--- src/rtl/pipeline_result_checker_pkg.sv ---
// Shared widths and FSM encoding for the pipeline result checker.
package pipeline_result_checker_pkg;
    localparam int PC_W  = 64;
    localparam int IDX_W = 3;
    localparam int WD_W  = 16;
    localparam int DLY_W = 16;

    typedef enum logic [2:0] {
        S_IDLE    = 3'd0,
        S_ARMED   = 3'd1,
        S_DELAY   = 3'd2,
        S_COMPARE = 3'd3,
        S_DONE    = 3'd4,
        S_TMO     = 3'd5
    } state_t;
endpackage

--- src/rtl/pipeline_result_checker_watchdog.sv ---
// 16-bit saturating watchdog; expired is a level once the count reaches the limit.
module watchdog_counter
    import pipeline_result_checker_pkg::*;
(
    input  logic            Clk,
    input  logic            Rst,
    input  logic            i_clear,
    input  logic            i_enable,
    input  logic [WD_W-1:0] i_limit,
    output logic            o_expired
);
    logic [WD_W-1:0] r_count;

    always_ff @(posedge Clk) begin
        if (Rst || i_clear)
            r_count <= '0;
        else if (i_enable && (r_count != '1))
            r_count <= r_count + 1'b1;
    end

    assign o_expired = (r_count >= i_limit);
endmodule

--- config.mk ---
export PLATFORM = ihp-sg13g2
export DESIGN_NAME = watchdog_counter
export DESIGN_NICKNAME = d
export VERILOG_FILES = /design/src/rtl/pipeline_result_checker_pkg.sv /design/src/rtl/pipeline_result_checker_watchdog.sv
export SDC_FILE = /design/constraint.sdc
export NUM_CORES = 1
export LEC_CHECK = 0
export BUFFER_PORTS_ARGS = -buffer_cell sg13g2_buf_2
export CAP_MARGIN = 20
export CELL_PAD_IN_SITES_DETAIL_PLACEMENT = 1
export CELL_PAD_IN_SITES_GLOBAL_PLACEMENT = 1
export CORE_UTILIZATION = 40
export CTS_BUF_LIST = sg13g2_buf_16
export DETAILED_ROUTE_END_ITERATION = 6
export PLACE_DENSITY = 0.72
export SYNTH_ARGS = -nofsm -noshare
export SYNTH_HDL_FRONTEND = slang
export SYNTH_SLANG_ARGS = --single-unit
--- constraint.sdc ---
create_clock -name Clk -period 3.3 [get_ports Clk]
set_input_delay 0.165 -clock Clk [delete_from_list [all_inputs] [get_ports Clk]]
set_output_delay 0.165 -clock Clk [all_outputs]
set_load 0.02 [all_outputs]
# Word level (Yosys, flattened, before mapping)
# Cells that the tools add are included.
word_totals:
  output_inout_bits: 1
  ff_bits: 16
  inputBits: 20
op_classes:
  n_addsub: 1
  n_lt_le_gt_ge: 1
  n_eq_ne: 1
  reduce_logical: 2
ops:
  columns: ["operator", "count"]
  rows:
  - ["adder 16 x 1 -> 16 bit (second input constant)", 1]
  - [">= comparator 16 bit", 1]
  - ["!= test 16 bit (second input constant)", 1]
  - ["logical AND 1 bit", 1]
  - ["logical OR 1 bit", 1]

# Logic depth before layout (Yosys ltp)
# Gate-level depths: netlist (run 1).
logic_depth:
  ltp_word: 2
  depth_mapped: 6
  mapped_depth_nobuf: 5

# Worst setup path after synthesis (run 1)
# No wires, ideal clock.
synth_path:
  path_kind: "reg2reg"
  startpoint: "register r_count[6]"
  endpoint: "register r_count[1]"
  t_required_ns: 3.170
  slack_ns: 2.145
  path_stages_with_launch: 6
  setup_ns: 0.130
  arrival_time_ns: 1.025
  cell_sequence: "dfrbpq_1 > and4_2 > nand4_1 > nor4_2 > nor2_1 > nor3_1"
synth_between:
  elab_chain_len: 2
synth_lines:
  columns: ["element", "line_no", "rtl"]
  rows:
  - ["start: declaration", "pipeline_result_checker_watchdog.sv:12", "logic [WD_W-1:0] r_count;"]
  - ["start signal: assignment", "pipeline_result_checker_watchdog.sv:18", "r_count <= r_count + 1'b1;"]
  - ["!= test 16 bit", "pipeline_result_checker_watchdog.sv:17", "else if (i_enable && (r_count != '1))"]
  - ["logical AND 1 bit", "pipeline_result_checker_watchdog.sv:17", null]
# No other way between the ends.
# A chain may end at the register's enable or synchronous reset.

# Final worst setup path (run 1)
layout_path:
  startpoint: "register r_count[11]"
  endpoint: "register r_count[1]"
# The elaborated chain is that of the path after synthesis.

==> results.json, run 1 <==
{
  "multi_input_area_um2": 1110,
  "diodes": 0,
  "hold_depth": 3,
  "cts_tree": "done",
  "cp-end-kind": "flop",
  "grt_pass1_wl_um": 7110,
  "wl_um": 4260,
  "largest_register_ffs": 16,
  "hpwl_um": 3390,
  "clock_latency_ns": 0.13,
  "core_um2": 4740,
  "top_regs": "r_count (16)",
  "drc": 0,
  "cts.sinks": 16,
  "ys_seq_elements": 16,
  "finalSetupTns_ns": 0,
  "pin_count": 21,
  "status": "finished clean",
  "hold_buffers": 0,
  "synthCells": 140,
  "fin_ws_ns": 1.86,
  "synth.avg_cell_area_um2": 14.1,
  "vdd_drop_max_mv": 2.39,
  "critPathRequiredTime_ns": 3.30,
  "gr-usage-all-layers_pct": 5.86,
  "crit_cells": 5,
  "critPathTopFamily": "simple AND/OR/NAND/NOR gates",
  "dp_slack_ns": 1.90,
  "crit_path_start_kind": "flop",
  "syn2layout_area_growth_pct": 26.1,
  "max_flop_register": "r_count",
  "setup_viol": 0,
  "final_common_cell": "buf_2",
  "ys_seq_area_share_pct": 39.6,
  "reg2reg_depth": 5,
  "hp-class": "input port to flop",
  "maxCapViolCount": 0,
  "taps": 0,
  "fp.dieH_um": 105,
  "path_clk_slew_ns": 0.02,
  "worst_pin_slew_ns": 0.423,
  "yosys.cell_types.count": 27,
  "first_pass_iters": 4,
  "cp_max_fo": 7,
  "fmax_ghz": 0.696,
  "clk_path_buf_depth": 2,
  "power_mw": 0.579,
  "start_util_pct": 41.8,
  "wire_per_inst_um": 23.7,
  "power.density_nw_per_um2": 232,
  "min_period_ns": 1.44,
  "die-area_um2": 11100,
  "io_buffer_count": 20,
  "rows": 18,
  "rsz0062_at_grt": "false",
  "crit_chain": "and4_2, nand4_1, nor4_2, nor2_1, nor3_1",
  "hold_viol": 0,
  "ant_nets": 0,
  "gp_congestion": 0.491,
  "vias_per_cell": 5.83,
  "cp.arrival_ns": 1.43,
  "cts_root_buffer": "buf_16",
  "layout-drive-gt1-share_pct": 16.1,
  "crit_buf_inv": 0,
  "p_leak_nw": 135,
  "htreeDepth": 2,
  "layout_common_cells": "buf_2, nor2b_1, dfrbpq_1, tiehi, nor2_1",
  "die_w_um": 105,
  "grt_pass1_vias": 1195,
  "vias": 1050,
  "nets": 202,
  "cts_setup_buffers": 0,
  "period_share_pct": 43.6,
  "report.final.slew_viol_count": 0,
  "register_area_um2": 784,
  "grt_max_degree": 9,
  "syn-cell-area_um2": 1980,
  "drv_fanout": 0,
  "fill_cells": 340,
  "drtIter0Drc": 79,
  "synth_warnings": 1,
  "cts_resized": 0,
  "relSlewSlack_pct": 83.1,
  "antenna_found_initial": 0,
  "numCtsBuffers": 5,
  "critPathSlowestCell": "nand4_1",
  "worstSetupPathType": "flop to flop",
  "globalRouteOverflowTotal": 0,
  "cpPeakStageDelay_ns": 0.38,
  "skew_ns": 0.00151
}
==> path summary, 6_finish.rpt <==
kind | start | end | slack (ns)
worst min-delay path | i_enable | r_count[0] | 0.26
worst min register to register | r_count[10] | r_count[10] | 0.34
worst max register to register | r_count[11] | r_count[1] | 1.86
worst max-delay path | r_count[11] | r_count[1] | 1.86
==> final cells by class <==
| type | instances | share of cell area (%) |
|---|---|---|
| clock buffer | 5 | 9.10 |
| timing repair buffer | 22 | 7.86 |
| multi-input combinational | 110 | 44.5 |
| sequential | 16 | 31.4 |
| inverter | 11 | 2.40 |
| tie | 16 | 4.66 |
==> Yosys cell counts (all sizes together) <==
library cell  instances  area share [%]
dfrbpq               16              40
nor2b                16             7.3
nor2                 14             5.1
o21ai                12             5.5
inv                  11             3.0
nand2b                9             4.1
a21oi                 8             3.7
a221oi                6             4.4
and4                  6             4.6
nand4                 6             3.3
and2                  5             2.3
nand2                 4             1.5
nand3                 4             1.8
nor3                  4             1.8
xor2                  4             2.9
nor4                  3             2.2
or2                   3             1.5
xnor2                 3             2.2
buf                   2            0.83
a21o                  1            0.64
a22oi                 1            0.55
and3                  1            0.64
tiehi                 1            0.37
==> per-layer routing <==
metal / track usage (%) / vias up / wire length [um]
Metal1: - / 571 / -
Metal2: 15.7 / 470 / 2560
Metal3: 8.65 / 9 / 1670
Metal4: 0 / 0 / 34
Metal5: 0 / - / 0
==> kinds of logic (layout without fill, tap and decap cells) <==
kind of cell	Yosys count	after routing	synth area share [%]
flops	16	16	39.6
simple gates	75	75	36.2
buf+inv	13	38	3.85
xor+xnor	7	7	5.14
other cells	1	16	0.367
compound gates	28	28	14.8
==> where the power goes <==
| group | switching [mW] | internal, mW | total [mW] |
|---|---|---|---|
| Clock | 0.0704 | 0.220 | 0.290 |
| Combinational | 0.0123 | 0.0110 | 0.0234 |
| Sequential | 0.000733 | 0.264 | 0.265 |
| Total | 0.0835 | 0.495 | 0.579 |
==> per-stage QoR <==
stage                     cells  instance area [um2]  hold slack [ns]  util, %
after global placement      175                 2270            0.327     47.9
after detailed placement    175                 2270            0.338     47.9
after floorplan             155                 2090            0.293        -
after CTS                   180                 2490            0.255     52.6
final                       180                 2490            0.261     52.6
after global routing        180                 2490            0.262     52.6
==> worst min-delay path: cells and delay by family <==
family | cells | cell delay (ns)
compound gates | 2 | 0.12
buf+inv | 1 | 0.08
Note: power is estimated with default switching activity, not from simulation.
==> run 2, diff against run 1 <==
Clock period 3.3 ns to 1.35 ns, I/O delays scaled along.
==> run 2 against run 1 <==
Combinational power is 140% higher. Setup slack got worse by 1.8 ns. Sequential power increased by 140%. Critical endpoint is now r_count[12]. Critical path depth stayed put. Highest routed layer unchanged. Largest cell class unchanged.
==> results.json, run 2 (synthesized netlist as in run 1, its figures left out) <==
{
  "status": "finished clean",
  "gr-usage-all-layers_pct": 5.30,
  "globalRouteOverflowTotal": 0,
  "syn2layout_area_growth_pct": 28.7,
  "final_common_cell": "buf_2",
  "vias_per_cell": 5.67,
  "worstSetupPathType": "flop to flop",
  "wl_um": 3990,
  "power_mw": 1.41,
  "setup_viol": 0,
  "relSlewSlack_pct": 90.1,
  "htreeDepth": 2,
  "pin_count": 21,
  "cp.arrival_ns": 1.27,
  "grt_max_degree": 9,
  "cp_max_fo": 7,
  "cts_root_buffer": "buf_16",
  "cp-end-kind": "flop",
  "cts_tree": "done",
  "clock_latency_ns": 0.13,
  "use_metal2_pct": 13.2,
  "gp_congestion": 0.494,
  "antenna_found_initial": 0,
  "first_pass_iters": 4,
  "worst_pin_slew_ns": 0.249,
  "cts.sinks": 16,
  "grt.metal3_usage_pct": 8.55,
  "drc": 0,
  "rsz0062_at_grt": "false",
  "finalSetupTns_ns": 0,
  "dpl_cell_area_um2": 2300,
  "max_flop_register": "r_count",
  "diodes": 0,
  "gr-usage-metal4_pct": 0,
  "fmax_ghz": 0.789,
  "die-area_um2": 11100,
  "layout-drive-gt1-share_pct": 16.7,
  "nets": 208,
  "start_util_pct": 41.8,
  "critPathRequiredTime_ns": 1.36,
  "core_um2": 4740,
  "vias": 1055,
  "clk_path_buf_depth": 2,
  "layout_common_cells": "buf_2, nor2b_1, dfrbpq_1, tiehi, nor2_1",
  "hold_viol": 0,
  "fp.dieH_um": 105,
  "min_period_ns": 1.27,
  "numCtsBuffers": 5,
  "maxCapViolCount": 0,
  "largest_register_ffs": 16,
  "hp-class": "input port to flop",
  "grt_pass1_wl_um": 6520,
  "die_w_um": 105,
  "crit_path_start_kind": "flop",
  "report.final.slew_viol_count": 0,
  "io_buffer_count": 20,
  "drtIter0Drc": 49,
  "grt_busiest_layer": "Metal2",
  "power.density_nw_per_um2": 554,
  "vdd_drop_max_mv": 6.19,
  "hold_buffers": 0,
  "dp.cells": 180,
  "top_regs": "r_count (16)",
  "instances_no_fill": 186,
  "path_clk_slew_ns": 0.02,
  "taps": 0,
  "wire_per_inst_um": 21.5,
  "p_leak_nw": 130,
  "hpwl_um": 3260,
  "ant_nets": 0,
  "final_area_um2": 2550,
  "period_share_pct": 93.9,
  "skew_ns": 0.00172,
  "grt_pass1_vias": 1178,
  "rows": 18,
  "holdWs_ns": 0.160,
  "drv_fanout": 0
}
run 2: worst paths after layout:
kind	startpoint	end	slack, ns	cells after the start
setup / recovery	r_count[2]	r_count[12]	0.08	5
hold reg to reg	r_count[2]	r_count[2]	0.34	2
hold / removal	i_enable	r_count[1]	0.16	3
setup reg to reg	r_count[2]	r_count[12]	0.08	5
run 2: worst max-delay path: stages (launching register included):
cell	delay, ns
dfrbpq_1	0.21
and4_1	0.23
and4_2	0.26
nand4_1	0.21
xor2_1	0.15
nor2_1	0.07
run 2: area by class of cell:
cell class / count / area, um2
Clock buffer: 5 / 227
Fill cell: 342 / 2190
Sequential cell: 16 / 784
Inverter: 11 / 59.9
Multi-Input combinational cell: 110 / 1110
Timing Repair Buffer: 28 / 247
Tie cell: 16 / 116
run 2: where the power goes:
part | total, mW | internal, mW | switching, mW
Combinational | 0.0570 | 0.0275 | 0.0295
Clock | 0.708 | 0.538 | 0.171
Sequential | 0.646 | 0.645 | 0.000445
run 2: routing by layer:
metal / wire [um] / part of all wire [%]
Metal4: 5 / 0.13
Metal2: 2280 / 57
Metal3: 1710 / 43
Metal5: 0 / 0
run 2: through the flow:
step	util [%]	worst slack, ns
final	53.8	0.0823
after detailed placement	48.6	0.0709
after global placement	48.6	0.122
after CTS	53.4	0.0661
after floorplan	-	0.195
after global routing	53.8	0.000592
run 2: what timing repair did:
item                                    CTS  global route
resized for setup                         0             1
setup buffers                             0             1
endpoints found under the setup margin    0             7
==> run 3, diff against run 2 <==
Settings changed: ABC_AREA from default to 0, CORE_UTILIZATION 40 to 39, PLACE_DENSITY 0.72 to 0.73.
Clock period 1.35 ns to 1.1 ns, I/O delays scaled along.
==> run 3 against run 2 <==
The flow now finishes with violations (negative setup slack). Sequential power up 23%. Sequential share of layout area down 2.6 points. First-iteration DRC count down 4.1%. Non-clock buffer count up 21. Worst hold slack worse by 0.00092 ns. Register-to-register slack worse by 0.13 ns. Count of clock-buffer cells in the layout unchanged. Total power up 25%. Die area up 1.7%. Setup slack worse by 0.13 ns. Design area up 12%.
==> results.json, run 3 (synthesized netlist as in run 1, its figures left out) <==
{
  "status": "finished, violations left",
  "violations": "negative setup slack",
  "final_area_um2": 2840,
  "grt_max_degree": 9,
  "taps": 0,
  "layout_common_cells": "buf_2, buf_1, tiehi, nor2b_1, inv_1",
  "hold_path_startpoint": "i_enable",
  "r2r_end": "r_count[12]",
  "final_util_pct": 59.2,
  "report.final.slew_viol_count": 0,
  "numCtsBuffers": 5,
  "cp_max_fo": 8,
  "grt_pass1_wl_um": 7550,
  "critPathRequiredTime_ns": 1.10,
  "io_buffer_count": 20,
  "hp-class": "input port to flop",
  "top_regs": "r_count (16)",
  "pin_count": 21,
  "nets": 229,
  "clock_latency_ns": 0.13,
  "dpl_cell_area_um2": 2380,
  "cts_root_buffer": "buf_16",
  "setup_viol": 3,
  "layout-drive-gt1-share_pct": 28.1,
  "worst_pin_slew_ns": 0.212,
  "wire_per_inst_um": 23.6,
  "min_period_ns": 1.15,
  "vdd_drop_max_mv": 6.78,
  "antenna_found_initial": 0,
  "relSlewSlack_pct": 91.5,
  "ant_nets": 0,
  "first_pass_iters": 4,
  "hold_depth": 3,
  "skew_ns": 0.00151,
  "maxCapViolCount": 0,
  "globalRouteOverflowTotal": 0,
  "syn2layout_area_growth_pct": 43.8,
  "rows": 18,
  "fin_ws_ns": -0.0513,
  "vias_per_cell": 5.74,
  "grt_pass1_vias": 1265,
  "vias": 1205,
  "hold_buffers": 0,
  "final_common_cell": "buf_2",
  "cts_tree": "done",
  "cp.arrival_ns": 1.15,
  "diodes": 0,
  "power.density_nw_per_um2": 622,
  "cp-end-kind": "flop",
  "reg2reg_setup_slack_ns": -0.05,
  "clk_path_buf_depth": 2,
  "hold_end": "r_count[0]",
  "fmax_ghz": 0.869,
  "die_w_um": 106,
  "reg2reg_depth": 5,
  "path_clk_slew_ns": 0.02,
  "worstSetupPathType": "flop to flop",
  "drv_fanout": 0,
  "drc": 0,
  "p_leak_nw": 117,
  "rsz0062_at_grt": "true",
  "crit_path_start_kind": "flop",
  "gr-usage-all-layers_pct": 6.08,
  "htreeDepth": 2,
  "core_um2": 4800,
  "wl_um": 4950,
  "fp.dieH_um": 106,
  "die-area_um2": 11300,
  "largest_register_ffs": 16,
  "cts.sinks": 16,
  "hold_viol": 0,
  "hpwl_um": 3670,
  "drtIter0Drc": 47,
  "r2r_start": "r_count[0]",
  "start_util_pct": 41.2,
  "gp_congestion": 0.465,
  "period_share_pct": 105,
  "max_flop_register": "r_count"
}
## run 3: cell count changes in the layout (fill, tap and decap cells not counted), moves of 2 or more
cell / delta
buf_1: +12
buf_2: +6
buf_8: +3
dfrbpq_1: -10
dfrbpq_2: +10
inv_1: +2
nor2_1: -2
nor2_2: +2
nor4_1: -2
nor4_2: +2
## run 3: worst max path at each step
stage	endpoint	from	depth (start not counted)	slack (ns)
global placement	r_count[7]	r_count[1]	6	0.03
detailed placement	r_count[1]	r_count[14]	6	-0.04
finish	r_count[12]	r_count[0]	5	-0.05
CTS	o_expired	r_count[15]	6	-0.04
global route	r_count[12]	r_count[0]	5	-0.12
floorplan	r_count[14]	r_count[0]	6	0.00002
## run 3: what timing repair did
item,4_1_cts,5_1_grt
setup buffers,4,9
pin swaps,14,19
resized for setup,12,15
endpoints found under the setup margin,7,14
## run 3: metrics by stage
stage               hold slack, ns  power [mW]  instances  setup TNS (ns)  worst slack, ns
detailed placement           0.289       0.870        189         -0.0660          -0.0357
global placement             0.281       0.866        189               0           0.0310
CTS                          0.148        1.77        201         -0.0384          -0.0384
global route                 0.188        1.82        210          -0.668           -0.115
finish                       0.159        1.77        210          -0.103          -0.0513
floorplan                    0.183       0.833        155               0        0.0000210
## run 3: critical path, cell delays in order (launching register included)
cell and delay (ns):
dfrbpq_2 0.19, and4_1 0.19, and4_2 0.23, nand4_1 0.20, xor2_1 0.14, nor2_1 0.08
## run 3: power breakdown
group | switching [mW] | internal (mW)
registers | 0.00125 | 0.794
logic | 0.0421 | 0.0397
clock network | 0.224 | 0.669
total | 0.267 | 1.50
## run 3: layout make-up
type | count | area (um2)
Timing Repair Buffer | 49 | 459
Sequential cell | 16 | 802
Clock buffer | 5 | 227
Fill cell | 346 | 1960
Inverter | 11 | 61.7
Clock inverter | 3 | 16.3
Tie cell | 16 | 116
Multi-Input combinational cell | 110 | 1160
## run 3: metal layers
layer	vias up	part of all wire (%)	wire length, um	GRT usage, %
Metal5	-	0	0	0
Metal4	0	1.6	77	0
Metal3	17	41	2050	9.03
Metal2	563	57	2820	16.2
Metal1	625	-	-	-
